**src/rtl/prog_loader_pkg.sv**
```systemverilog
// Shared types and constants for the boot-time program loader.
// Frame: LEN_LO, LEN_HI, payload bytes, CSUM (8-bit sum of payload).
package prog_loader_pkg;

  localparam int LEN_BYTES = 2;
  localparam int CSUM_W    = 8;
  localparam int LEN_W     = LEN_BYTES * 8;

  typedef enum logic [2:0] {
    LEN_LO = 3'd0,
    LEN_HI = 3'd1,
    DATA   = 3'd2,
    CSUM   = 3'd3,
    DONE   = 3'd4,
    ERR    = 3'd5
  } loader_state_t;

endpackage

```
**src/rtl/prog_loader.sv**
```systemverilog
// Program loader: receives a framed byte stream and writes the payload into
// instruction memory from address 0, releasing the CPU only on a clean frame.
module prog_loader
  import prog_loader_pkg::*;
#(
  parameter int ADDR_W    = 10,
  parameter int MAX_BYTES = 1024
) (
  input  logic              clk,
  input  logic              rst,
  input  logic              start,
  input  logic              s_valid,
  input  logic [7:0]        s_data,
  output logic              s_ready,
  output logic              mem_we,
  output logic [ADDR_W-1:0] mem_addr,
  output logic [7:0]        mem_wdata,
  output logic              cpu_hold,
  output logic              done,
  output logic              error,
  output loader_state_t     dbg_state
);

  // Handshake: a byte transfers on a rising edge where s_valid & s_ready.
  // s_ready is high while receiving (LEN_LO..CSUM) and is forced low by start.

  localparam int CNT_W = ADDR_W + 1;
  localparam logic [LEN_W-1:0] MAX_N = LEN_W'(MAX_BYTES);

  loader_state_t       state_q, state_d;
  logic [7:0]          len_lo_q, len_lo_d;
  logic [CNT_W-1:0]    len_q, len_d;
  logic [CNT_W-1:0]    cnt_q, cnt_d;
  logic [CSUM_W-1:0]   csum_q, csum_d;
  logic                we_q, we_d;
  logic [ADDR_W-1:0]   addr_q, addr_d;
  logic [7:0]          wdata_q, wdata_d;

  logic                hs;
  logic [LEN_W-1:0]    frame_len;
  logic [CNT_W-1:0]    next_cnt;

  always_ff @(posedge clk or posedge rst) begin
    if (rst) begin
      state_q  <= LEN_LO;
      len_lo_q <= '0;
      len_q    <= '0;
      cnt_q    <= '0;
      csum_q   <= '0;
      we_q     <= 1'b0;
      addr_q   <= '0;
      wdata_q  <= '0;
    end else begin
      state_q  <= state_d;
      len_lo_q <= len_lo_d;
      len_q    <= len_d;
      cnt_q    <= cnt_d;
      csum_q   <= csum_d;
      we_q     <= we_d;
      addr_q   <= addr_d;
      wdata_q  <= wdata_d;
    end
  end

  always_comb begin
    state_d   = state_q;
    len_lo_d  = len_lo_q;
    len_d     = len_q;
    cnt_d     = cnt_q;
    csum_d    = csum_q;
    we_d      = 1'b0;
    addr_d    = addr_q;
    wdata_d   = wdata_q;
    s_ready   = 1'b0;
    frame_len = {s_data, len_lo_q};
    next_cnt  = cnt_q + 1'b1;

    case (state_q)
      LEN_LO, LEN_HI, DATA, CSUM: s_ready = ~start;
      default:                    s_ready = 1'b0;
    endcase
    hs = s_valid & s_ready;

    // The registered write from the previous edge still drives the port this
    // cycle even when start aborts; only new acceptance is suppressed.
    if (start) begin
      state_d  = LEN_LO;
      len_lo_d = '0;
      len_d    = '0;
      cnt_d    = '0;
      csum_d   = '0;
    end else if (hs) begin
      case (state_q)
        LEN_LO: begin
          len_lo_d = s_data;
          state_d  = LEN_HI;
        end
        LEN_HI: begin
          if (frame_len != '0 && frame_len <= MAX_N) begin
            len_d   = frame_len[CNT_W-1:0];
            cnt_d   = '0;
            state_d = DATA;
          end else begin
            state_d = ERR;
          end
        end
        DATA: begin
          we_d    = 1'b1;
          addr_d  = cnt_q[ADDR_W-1:0];
          wdata_d = s_data;
          csum_d  = csum_q + s_data;
          cnt_d   = next_cnt;
          if (next_cnt == len_q) state_d = CSUM;
        end
        CSUM: begin
          state_d = (s_data == csum_q) ? DONE : ERR;
        end
        default: ;
      endcase
    end
  end

  assign mem_we    = we_q;
  assign mem_addr  = addr_q;
  assign mem_wdata = wdata_q;
  assign done      = (state_q == DONE);
  assign error     = (state_q == ERR);
  assign cpu_hold  = ~done;
  assign dbg_state = state_q;

endmodule
```
**config.mk**
```make
export PLATFORM = asap7
export DESIGN_NAME = prog_loader
export DESIGN_NICKNAME = d
export VERILOG_FILES = /design/src/rtl/prog_loader_pkg.sv /design/src/rtl/prog_loader.sv
export SDC_FILE = /design/constraint.sdc
export NUM_CORES = 1
export LEC_CHECK = 0
export BUFFER_PORTS_ARGS = -buffer_cell BUFx2_ASAP7_75t_R
export CORE_ASPECT_RATIO = 0.6
export CORE_MARGIN = 3
export CORE_UTILIZATION = 64
export CORNER = BC
export DETAILED_ROUTE_END_ITERATION = 10
export PLACE_DENSITY = 0.95
export SLEW_MARGIN = 40
export SYNTH_ARGS = -nofsm -noshare
export SYNTH_HDL_FRONTEND = slang
export SYNTH_SLANG_ARGS = --single-unit
```
**constraint.sdc**
```tcl
# times in ps, capacitances in fF
create_clock -name clk -period 723 [get_ports clk]
set_input_delay 0 -clock clk [delete_from_list [all_inputs] [get_ports clk]]
set_output_delay 0 -clock clk [all_outputs]
set_load 0.5 [all_outputs]
```
==> results of run 1 <==
[worst min-delay path, stage by stage]
cell	delay, ps
BUFx2	10
BUFx2	12
INVx1	5
BUFx3	36
[placed cells by master (no fill, tap or decap)]
cell type / count
AND2x2: 9
AND3x1: 17
AND4x1: 3
AND5x1: 1
AO21x1: 25
AO221x1: 2
AO32x1: 5
AOI211x1: 2
AOI21x1: 4
BUFx12: 2
BUFx2: 59
BUFx3: 1
BUFx4: 9
BUFx8: 2
DFFASRHQNx1: 60
FAx1: 4
INVx1: 48
INVx3: 1
INVx4: 1
MAJx2: 4
NAND2x1: 21
NAND3x1: 3
NOR2x1: 5
NOR3x1: 1
OA211x2: 8
OA21x2: 28
OA31x2: 1
OAI21x1: 10
OAI22x1: 11
OR2x2: 6
OR3x1: 14
OR4x1: 4
OR5x1: 3
TIEHIx1: 60
XNOR2x1: 2
XNOR2x2: 7
XOR2x2: 15
[cells by family after synthesis]
kind of cell	after synthesis	share of synthesized area [%]
other	1	0.0870
AOI/OAI and AO/OA	96	21.2
buffers and inverters	66	6.96
and+or+nand+nor	87	16.1
xor gates and xnor gates	24	7.71
DFF	60	45.2
adders and majority gates	8	2.67
[power by group]
part,switching (uW),total [uW],leakage (uW),internal (uW)
Clock,47.1,111,0.00160,63.7
Combinational,20.4,36.9,0.0226,16.5
Sequential,4.58,81.7,0.00610,77.1
[routing by layer]
metal	global-route usage [%]	up-vias	part of all wire, %
M1	-	1309	-
M2	14.3	2029	32
M3	11.2	368	45
M4	3.24	42	20
M5	1.81	0	3.5
M6	0	0	0
M7	0	-	0
[per-stage QoR]
step / instances / cell area [sq um] / total power (uW) / hold WS (ps) / setup slack [ps]
CTS: 506 / 59.2 / 229 / 1.47 / 354
floorplan: 401 / 52.9 / 110 / 3.84 / 450
detailed placement: 469 / 55.7 / 117 / 22.0 / 342
finish: 506 / 59.2 / 229 / -9.62 / 344
global route: 506 / 59.2 / 235 / 0.253 / 335
global placement: 469 / 55.7 / 116 / 22.0 / 352
[path summary, 6_finish.rpt]
check	to	from
worst min-delay path	mem_wdata[7]$_DFFE_PP0P_	rst
max in group asynchronous	cnt_q[4]$_DFFE_PP0P_	rst
worst max-delay path	cnt_q[10]$_DFFE_PP0P_	dbg_state[2]$_DFFE_PP0P_
worst min register to register	len_q[6]$_DFFE_PP0P_	len_lo_q[6]$_DFFE_PP0P_
min in group clk	mem_wdata[3]$_DFFE_PP0P_	s_data[3]
worst max register to register	cnt_q[10]$_DFFE_PP0P_	dbg_state[2]$_DFFE_PP0P_
[repair_timing]
item / 4_1_cts / 5_1_grt
setup endpoints to repair: 0 / 0
setup buffers: 0 / 0
hold endpoints to repair: 78 / 0
hold buffers: 21 / 0
[registers in the layout, summed over array words and instances (netlist names)]
| signal | cells |
|---|---|
| len_q | 11 |
| mem_wdata | 8 |
| len_lo_q | 8 |
| cnt_q | 11 |
| mem_addr | 10 |
| mem_we | 1 |
| dbg_state | 3 |
| csum_q | 8 |
[final cells by class]
| cell class | instances | area share, % |
|---|---|---|
| Sequential cell | 60 | 38.5 |
| Clock buffer | 14 | 3.06 |
| Timing Repair Buffer | 59 | 7.30 |
| Tap cell | 48 | 2.37 |
| Clock inverter | 2 | 0.271 |
| Tie cell | 60 | 4.44 |
| Multi-Input combinational cell | 215 | 40.6 |
| Inverter | 48 | 3.55 |
==> results.py, run 1 <==
metrics = {
    "run_status": {
        "outcome": "finished, violations left",
        "violations": "hold timing",
    },
    "yosys": {
        "synth_commonest_cells": "DFFASRHQNx1, INVx1, OA21x2, AO21x1, NAND2x1",
        "synthesis.area_sq_um": 50.3,
        "synth_top_area_share_pct": 45.2,
        "synth_top_area_cell": "DFFASRHQNx1",
        "seq_area_frac_synth_pct": 45.2,
        "synthCells": 342,
        "yosys_register_bits": 60,
        "syn_area_per_cell_sq_um": 0.147,
        "synth_most_common_cell": "DFFASRHQNx1",
        "ys_warn_count": 1,
        "synthTopCellsByArea": "DFFASRHQNx1, OA21x2, XOR2x2, AO21x1, INVx1",
        "synth_cell_type_count": 33,
        "async_flop_share_pct": 100,
        "synth_flop_cell": "DFFASRHQNx1",
    },
    "clock_tree": {
        "clk_latency_ps": 48,
        "htree_levels": 3,
        "ctsResizeCount": 0,
        "cts-root-buf": "BUFx4",
        "path_clk_slew_ps": 15,
        "cts_tree": "built",
        "clockBufferDepth": 2,
        "cts_num_sinks": 60,
        "cts_buffers": 9,
    },
    "setup_path": {
        "crit_type": "reg -> reg",
        "ff2ff_setup_slack_ps": 344,
        "arrival_ps": 422,
        "critical_path_required_ps": 766,
        "worst-path-stages": 5,
        "r2r_cells": 5,
        "max_stage_delay_ps": 101,
        "worst-path-buf-inv": 1,
        "cp_top_family": "simple AND/OR/NAND/NOR gates",
        "crit_path_end_kind": "flip-flop",
        "start_kind": "flip-flop",
        "critPathMaxFanout": 29,
        "crit_path_cell_trace": "AND3x1 > NAND2x1 > INVx1 > AND2x2 > OA31x2",
        "crit_slowest_cell": "INVx1",
    },
    "drt": {
        "m4_length_microns": 221,
        "dr_total_vias": 3748,
        "routedWlPerCell_microns": 2.24,
        "drt_iter0_drc": 152,
        "drt_first_pass_iters": 4,
        "drtAntennaViolNets": 0,
        "dr_wl_m3_microns": 508,
        "drc_errors": 0,
        "via_per_inst": 7.41,
        "wirelength_microns": 1130,
        "wl_m2_microns": 362,
    },
    "sta": {
        "max_clock_freq_ghz": 2.64,
        "whs_ps": -9.62,
        "min_period_ps": 379,
        "finalCritPeriodShare_pct": 52.4,
        "fin_skew_ps": 3.16,
        "setup_viol": 0,
        "hold_viol_final": 11,
        "max_slew_margin_pct": 41.9,
        "tightest_slew_ps": 186,
        "slew_viol_final": 0,
        "rsz0062_at_grt": "false",
        "fin_tns_setup_ps": 0,
    },
    "placed_design": {
        "io_buffers": 37,
        "dp.final_hpwl_microns": 795,
        "gp_congestion": 0.553,
    },
    "layout": {
        "layout.area.seq_sq_um": 22.7,
        "multi_input_area_sq_um": 24.0,
        "post-route-util_pct": 80.1,
        "num-fill-cells": 324,
        "fin_nets": 469,
        "syn2layout_area_growth_pct": 17.6,
        "n_antenna_cell": 0,
        "drive_above_1_share_pct": 33.4,
    },
    "floorplan": {
        "dieArea_sq_um": 224,
        "start_util_pct": 68.1,
        "ioPinCount": 38,
        "core_area_sq_um": 73.8,
        "rows": 24,
        "die_h_microns": 12.9,
        "die_w_microns": 17.4,
    },
    "power": {
        "ir_worst_vdd_uv": 1040,
        "powerDensity_mw_per_mm2": 3880,
        "leakage_uw": 0.0303,
    },
    "global_route": {
        "grt_usage_pct": 6.25,
        "grt_pass1_vias": 3338,
        "grt_max_degree": 61,
        "gr-total-overflow": 0,
        "grt_first_pass_wirelength_microns": 1780,
    },
    "min_path": {
        "hp-class": "in -> async",
    },
    "run": {
        "cap_violations": 0,
    },
}
(Power assumes the default switching activity.)
==> run 2: changes to the inputs <==
--- a/config.mk
+++ b/config.mk
@@ -8,10 +8,10 @@
 export BUFFER_PORTS_ARGS = -buffer_cell BUFx2_ASAP7_75t_R
 export CORE_ASPECT_RATIO = 0.6
 export CORE_MARGIN = 3
-export CORE_UTILIZATION = 64
+export CORE_UTILIZATION = 60
 export CORNER = BC
 export DETAILED_ROUTE_END_ITERATION = 10
-export PLACE_DENSITY = 0.95
+export PLACE_DENSITY = 0.92
 export SLEW_MARGIN = 40
 export SYNTH_ARGS = -nofsm -noshare
 export SYNTH_HDL_FRONTEND = slang
==> constraint.sdc (replaced) <==
# times in ps, capacitances in fF
create_clock -name clk -period 350 [get_ports clk]
set_input_delay 0 -clock clk [delete_from_list [all_inputs] [get_ports clk]]
set_output_delay 0 -clock clk [all_outputs]
set_load 0.5 [all_outputs]
==> run 2 against run 1 <==
Register-to-register slack got worse by 280 ps. Combinational power up 110%. Highest routed layer unchanged. Cell area grew 0.47%. First-iteration DRC count is 31% lower. Largest power group unchanged. The flow now finishes without violations. Die area rose by 3.9%. Via count decreased by 1.4%. Critical path depth up 6. Sequential share of layout area shrank 0.18 points. Total power increased by 100%. Clock power increased by 95%. Cell count rose by 1.2%. Non-clock buffer count increased by 4.
==> results.py, run 2 (synthesis gave the netlist of run 1 again) <==
metrics = {
    "run_status": {
        "outcome": "completed",
    },
    "global_route": {
        "m3_usage_pct": 10.8,
        "gr-total-overflow": 0,
        "gr-max-usage-layer": "M2",
        "grt_pass1_vias": 3337,
        "use_m4_pct": 2.91,
        "grt_usage_pct": 5.97,
        "grt_first_pass_wirelength_microns": 1770,
        "grt_max_degree": 61,
        "use_m2_pct": 13.7,
    },
    "placed_design": {
        "gp_congestion": 0.584,
        "place_area_sq_um": 56.0,
        "io_buffers": 37,
        "pre_cts_slack_ps": 69.9,
        "dp.final_hpwl_microns": 796,
    },
    "setup_path": {
        "crit_path_frequent_cell": "FAx1",
        "r2r_cells": 11,
        "crit_path_cell_trace": "OR2x2 > MAJx2 > MAJx2 > FAx1 > FAx1 > INVx1 > FAx1 > XNOR2x2 > AND3x1 > XNOR2x2 > AND2x2",
        "arrival_ps": 316,
        "max_stage_delay_ps": 51,
        "crit_type": "reg -> reg",
        "crit_path_end_kind": "flip-flop",
        "critPathMaxFanout": 4,
        "critical_path_required_ps": 382,
        "crit_slowest_cell": "DFFASRHQNx1",
        "start_kind": "flip-flop",
    },
    "floorplan": {
        "start_util_pct": 63.3,
        "core_area_sq_um": 79.5,
        "rows": 25,
        "ioPinCount": 38,
        "die_w_microns": 17.8,
        "die_h_microns": 13.1,
        "dieArea_sq_um": 233,
    },
    "power": {
        "powerDensity_mw_per_mm2": 7780,
        "leakage_uw": 0.0305,
        "ir_worst_vdd_uv": 2090,
    },
    "sta": {
        "setup_viol": 0,
        "setup_ws_ps": 65.8,
        "tightest_slew_ps": 141,
        "finalCritPeriodShare_pct": 81.2,
        "min_period_ps": 284,
        "fin_skew_ps": 2.70,
        "slew_viol_final": 0,
        "rsz0062_at_grt": "false",
        "whs_ps": 3.66,
        "fin_tns_setup_ps": 0,
        "hold_viol_final": 0,
        "max_slew_margin_pct": 55.8,
        "max_clock_freq_ghz": 3.52,
    },
    "clock_tree": {
        "clk_latency_ps": 45,
        "clockBufferDepth": 2,
        "path_clk_slew_ps": 15,
        "post-cts-setup-buffers": 0,
        "cts_tree": "built",
        "htree_levels": 3,
        "cts_num_sinks": 60,
        "cts-root-buf": "BUFx4",
        "cts_buffers": 9,
    },
    "layout": {
        "syn2layout_area_growth_pct": 18.2,
        "drive_above_1_share_pct": 34.0,
        "fin_nets": 473,
        "fin_area_sq_um": 59.4,
        "final_common_cell": "BUFx2",
        "n_antenna_cell": 0,
        "mostFrequentLayoutCells": "BUFx2, DFFASRHQNx1, TIEHIx1, INVx1, OA21x2",
    },
    "drt": {
        "wl_m2_microns": 371,
        "drc_errors": 0,
        "routedWlPerCell_microns": 2.21,
        "via_per_inst": 7.22,
        "drtAntennaViolNets": 0,
        "dr_total_vias": 3697,
        "dr_wl_m3_microns": 502,
        "m4_length_microns": 218,
        "drt_first_pass_iters": 4,
        "drt_iter0_drc": 105,
        "wirelength_microns": 1130,
    },
    "min_path": {
        "hp-class": "in -> reg",
        "hold_depth": 4,
    },
    "run": {
        "cap_violations": 0,
    },
}
[run 2: cell count changes in the layout (fill, tap and decap cells not counted), sizes merged]
cell / previous run / this run
INV: 50 / 48
BUF: 73 / 79
[run 2: repair_timing]
| action | CTS | global route |
|---|---|---|
| resized for setup | 0 | 0 |
| endpoints found under the hold margin | 74 | 0 |
| endpoints found under the setup margin | 0 | 0 |
| hold buffers | 22 | 0 |
[run 2: final timing paths]
| check | slack (ps) | end | startpoint |
|---|---|---|---|
| worst min-delay path | 4 | mem_wdata[7]$_DFFE_PP0P_ | s_data[7] |
| worst max register to register | 66 | csum_q[6]$_DFFE_PP0P_ | csum_q[0]$_DFFE_PP0P_ |
| worst max-delay path | 66 | csum_q[6]$_DFFE_PP0P_ | csum_q[0]$_DFFE_PP0P_ |
| worst min register to register | 41 | mem_addr[1]$_DFFE_PP0P_ | mem_addr[1]$_DFFE_PP0P_ |
| min in group asynchronous | 4 | mem_wdata[5]$_DFFE_PP0P_ | rst |
| max in group asynchronous | 312 | dbg_state[1]$_DFFE_PP0P_ | rst |
[run 2: report_power, final]
part	internal, uW	switching (uW)	leakage, uW
combinational	34.6	42.4	0.0230
sequential	159	9.09	0.00610
clock	127	90.3	0.00147
total	320	142	0.0305
[run 2: critical path: cells and delay by family, from the launching register on]
| family | cells | cell delay [ps] |
|---|---|---|
| adder cells (fa/ha/maj) | 5 | 100 |
| AND/OR/NAND/NOR | 3 | 57 |
| flip-flops | 1 | 51 |
| XOR/XNOR | 2 | 45 |
| buffers and inverters | 1 | 18 |
[run 2: per-stage QoR]
stage          utilization [%]  instances  total power [uW]
6_report                  74.8        512               462
3_3_place_gp              70.4        474               241
3_5_place_dp              70.4        474               242
2_1_floorplan                -        401               227
5_1_grt                   74.8        512               474
4_1_cts                   74.8        512               461
[run 2: final cells by class]
class                   instances  area [sq um]
multi-input cells             215          24.0
tie cells                      60          2.62
flip-flops and latches         60          22.7
well taps                      50          1.46
clock buffers                  16          1.85
repair buffers                 63          4.65
inverters                      48          2.10
fillers                       363          20.0
[run 2: per-layer routing]
metal	up-vias	share of wire, %
M1	1319	-
M2	1962	33
M3	377	44
M4	39	19
M5	0	3.6
M6	0	0
M7	-	0
==> run 3: changes to the inputs <==
--- a/config.mk
+++ b/config.mk
@@ -5,13 +5,14 @@
 export SDC_FILE = /design/constraint.sdc
 export NUM_CORES = 1
 export LEC_CHECK = 0
+export ABC_AREA = 1
 export BUFFER_PORTS_ARGS = -buffer_cell BUFx2_ASAP7_75t_R
 export CORE_ASPECT_RATIO = 0.6
 export CORE_MARGIN = 3
-export CORE_UTILIZATION = 60
+export CORE_UTILIZATION = 54
 export CORNER = BC
 export DETAILED_ROUTE_END_ITERATION = 10
-export PLACE_DENSITY = 0.92
+export PLACE_DENSITY = 0.88
 export SLEW_MARGIN = 40
 export SYNTH_ARGS = -nofsm -noshare
 export SYNTH_HDL_FRONTEND = slang
==> constraint.sdc (replaced) <==
# times in ps, capacitances in fF
create_clock -name clk -period 230 [get_ports clk]
set_input_delay 0 -clock clk [delete_from_list [all_inputs] [get_ports clk]]
set_output_delay 0 -clock clk [all_outputs]
set_load 0.5 [all_outputs]
==> run 3 against run 2 <==
The flow now finishes with violations (setup timing). Register-to-register slack got worse by 91 ps. Synthesized area rose by 6.8%. Largest power group unchanged. Cell count rose by 20%. Largest cell class unchanged. Worst setup slack got worse by 91 ps. Synthesized cell count rose by 12%. Critical path type unchanged.
==> results.py, run 3 <==
metrics = {
    "setup_path": {
        "cp_top_family": "compound AO/OA/AOI/OAI gates",
        "critical_path_required_ps": 263,
        "crit_path_end_kind": "flip-flop",
        "arrival_ps": 288,
        "critPathMaxFanout": 2,
        "crit_path_start": "csum_q[0]$_DFFE_PP0P_",
        "crit_slowest_cell": "DFFASRHQNx1",
        "max_stage_delay_ps": 44,
        "worst-path-buf-inv": 1,
        "rr_startpoint": "csum_q[0]$_DFFE_PP0P_",
        "crit_path_frequent_cell": "OA21x2",
        "start_kind": "flip-flop",
        "crit_type": "reg -> reg",
        "crit_path_cell_trace": "INVx1 > NAND2x1 > OA21x2 > AO221x1 > OA21x2 > FAx1 > FAx1 > OA21x2 > AO221x1 > OA21x2 > OR2x2 > AO32x1",
    },
    "global_route": {
        "grt_pass1_vias": 3667,
        "grt_max_degree": 61,
        "gr-total-overflow": 0,
        "grt_usage_pct": 5.52,
        "grt_first_pass_wirelength_microns": 1860,
    },
    "sta": {
        "max_slew_margin_pct": 47.4,
        "whs_ps": 2.83,
        "min_period_ps": 256,
        "rsz0062_at_grt": "true",
        "max_clock_freq_ghz": 3.91,
        "finalCritPeriodShare_pct": 111,
        "slew_viol_final": 0,
        "tightest_slew_ps": 168,
        "hold_viol_final": 0,
        "setup_viol": 3,
        "fin_skew_ps": 2.28,
        "fin_tns_setup_ps": -68.2,
        "setup_ws_ps": -25.6,
    },
    "run_status": {
        "outcome": "finished, violations left",
        "violations": "setup timing",
    },
    "drt": {
        "routedWlPerCell_microns": 1.96,
        "wirelength_microns": 1200,
        "drt_first_pass_iters": 5,
        "via_per_inst": 6.50,
        "dr_total_vias": 3977,
        "drt_iter0_drc": 86,
        "drc_errors": 0,
        "drtAntennaViolNets": 0,
    },
    "yosys": {
        "synth_flop_cell": "DFFASRHQNx1",
        "synthCells": 384,
        "yosys_register_bits": 60,
        "async_flop_share_pct": 100,
        "synth_top_area_share_pct": 42.3,
        "synthesis.area_sq_um": 53.7,
        "synth_most_common_cell": "INVx1",
        "ys_warn_count": 1,
        "syn_area_per_cell_sq_um": 0.140,
        "seq_area_frac_synth_pct": 42.3,
        "synth_cell_type_count": 34,
        "synthTopCellsByArea": "DFFASRHQNx1, INVx1, NOR2x1, XOR2x2, AO21x1",
        "synth_top_area_cell": "DFFASRHQNx1",
        "synth_commonest_cells": "INVx1, DFFASRHQNx1, NOR2x1, AO21x1, NAND2x1",
    },
    "layout": {
        "fin_nets": 569,
        "drive_above_1_share_pct": 32.4,
        "mostFrequentLayoutCells": "INVx1, BUFx2, DFFASRHQNx1, TIEHIx1, BUFx3",
        "stdcell_count": 612,
        "n_antenna_cell": 0,
        "syn2layout_area_growth_pct": 26.4,
        "final_common_cell": "INVx1",
    },
    "clock_tree": {
        "htree_levels": 3,
        "cts_buffers": 9,
        "clockBufferDepth": 2,
        "cts_tree": "built",
        "cts-root-buf": "BUFx4",
        "clk_latency_ps": 46,
        "path_clk_slew_ps": 15,
        "cts_num_sinks": 60,
    },
    "floorplan": {
        "die_h_microns": 13.7,
        "die_w_microns": 18.9,
        "dieArea_sq_um": 259,
        "ioPinCount": 38,
        "start_util_pct": 57.3,
        "core_area_sq_um": 93.7,
        "rows": 27,
    },
    "run": {
        "cap_violations": 0,
    },
    "placed_design": {
        "dp_cells": 552,
        "io_buffers": 37,
        "dp.final_hpwl_microns": 883,
        "gp_congestion": 0.581,
    },
    "power": {
        "leakage_uw": 0.0395,
        "p_total_uw": 737,
        "ir_worst_vdd_uv": 3310,
        "powerDensity_mw_per_mm2": 10900,
    },
    "min_path": {
        "hp-class": "in -> reg",
        "holdCritStartpoint": "s_data[4]",
    },
}
==> run 3: cell types whose count changed after synthesis, moves of 6 or more <==
cell	change
OAI21x1	+7
INVx1	+33
NOR2x1	+27
OA21x2	-20
OR3x1	-13
OA211x2	-8
BUFx2	-6
AOI21x1	+9
AO22x1	+8
==> run 3: repair_timing <==
action | 4_1_cts | 5_1_grt
gates resized for setup | 0 | 5
setup buffers | 1 | 11
pin swaps | 2 | 18
endpoints found under the hold margin | 83 | 5
hold buffers | 30 | 2
endpoints found under the setup margin | 3 | 8
==> run 3: cell type report <==
type | instances | area [sq um]
Clock buffer | 14 | 1.87
Clock inverter | 2 | 0.146
Fill cell | 426 | 25.8
Inverter | 82 | 3.60
Multi-Input combinational cell | 228 | 26.2
Sequential cell | 60 | 22.7
Tap cell | 54 | 1.57
Tie cell | 60 | 2.62
Timing Repair Buffer | 112 | 9.14
==> run 3: per-layer routing <==
| layer | GRT usage, % | wire (microns) |
|---|---|---|
| M5 | 1.25 | 23 |
| M4 | 2.64 | 184 |
| M6 | 0 | 0 |
| M2 | 12.9 | 441 |
| M7 | 0 | 0 |
| M3 | 10.0 | 547 |
==> run 3: cells by family after synthesis <==
| group | count (synthesis) | share of synthesized area [%] |
|---|---|---|
| and+or+nand+nor | 111 | 21.4 |
| DFF | 60 | 42.3 |
| xor gates and xnor gates | 20 | 6.00 |
| other | 1 | 0.0814 |
| adders and majority gates | 4 | 1.52 |
| AOI/OAI and AO/OA | 93 | 19.6 |
| buffers and inverters | 95 | 9.04 |
==> run 3: worst min-delay path: cells and delay by family <==
kind | cells | cell delay [ps]
buf+inv | 3 | 45
compound gates | 1 | 16
==> run 3: power by group <==
group	total [uW]	leakage, uW	internal [uW]	switching (uW)
clock	356	0.00166	209	146
sequential	268	0.00651	263	5.08
combinational	114	0.0313	48.8	64.8
total	737	0.0395	521	216
==> run 3: per-stage QoR <==
step / cell area, sq um / utilization (%) / setup slack (ps)
floorplan: 56.3 / - / -18.2
global placement: 62.1 / 66.3 / -17.9
detailed placement: 62.1 / 66.3 / -19.8
CTS: 66.4 / 70.9 / -22.2
global route: 67.9 / 72.5 / -31.7
finish: 67.9 / 72.5 / -25.6
==> run 3: final timing paths <==
check / to / slack, ps / depth (start not counted)
worst max-delay path: csum_q[7]$_DFFE_PP0P_ / -26 / 12
worst min-delay path: mem_wdata[4]$_DFFE_PP0P_ / 3 / 4
worst max register to register: csum_q[7]$_DFFE_PP0P_ / -26 / 12
worst min register to register: len_q[0]$_DFFE_PP0P_ / 42 / 1
max in group asynchronous: csum_q[2]$_DFFE_PP0P_ / 173 / 5
min in group asynchronous: mem_we$_DFF_PP0_ / 6 / 5
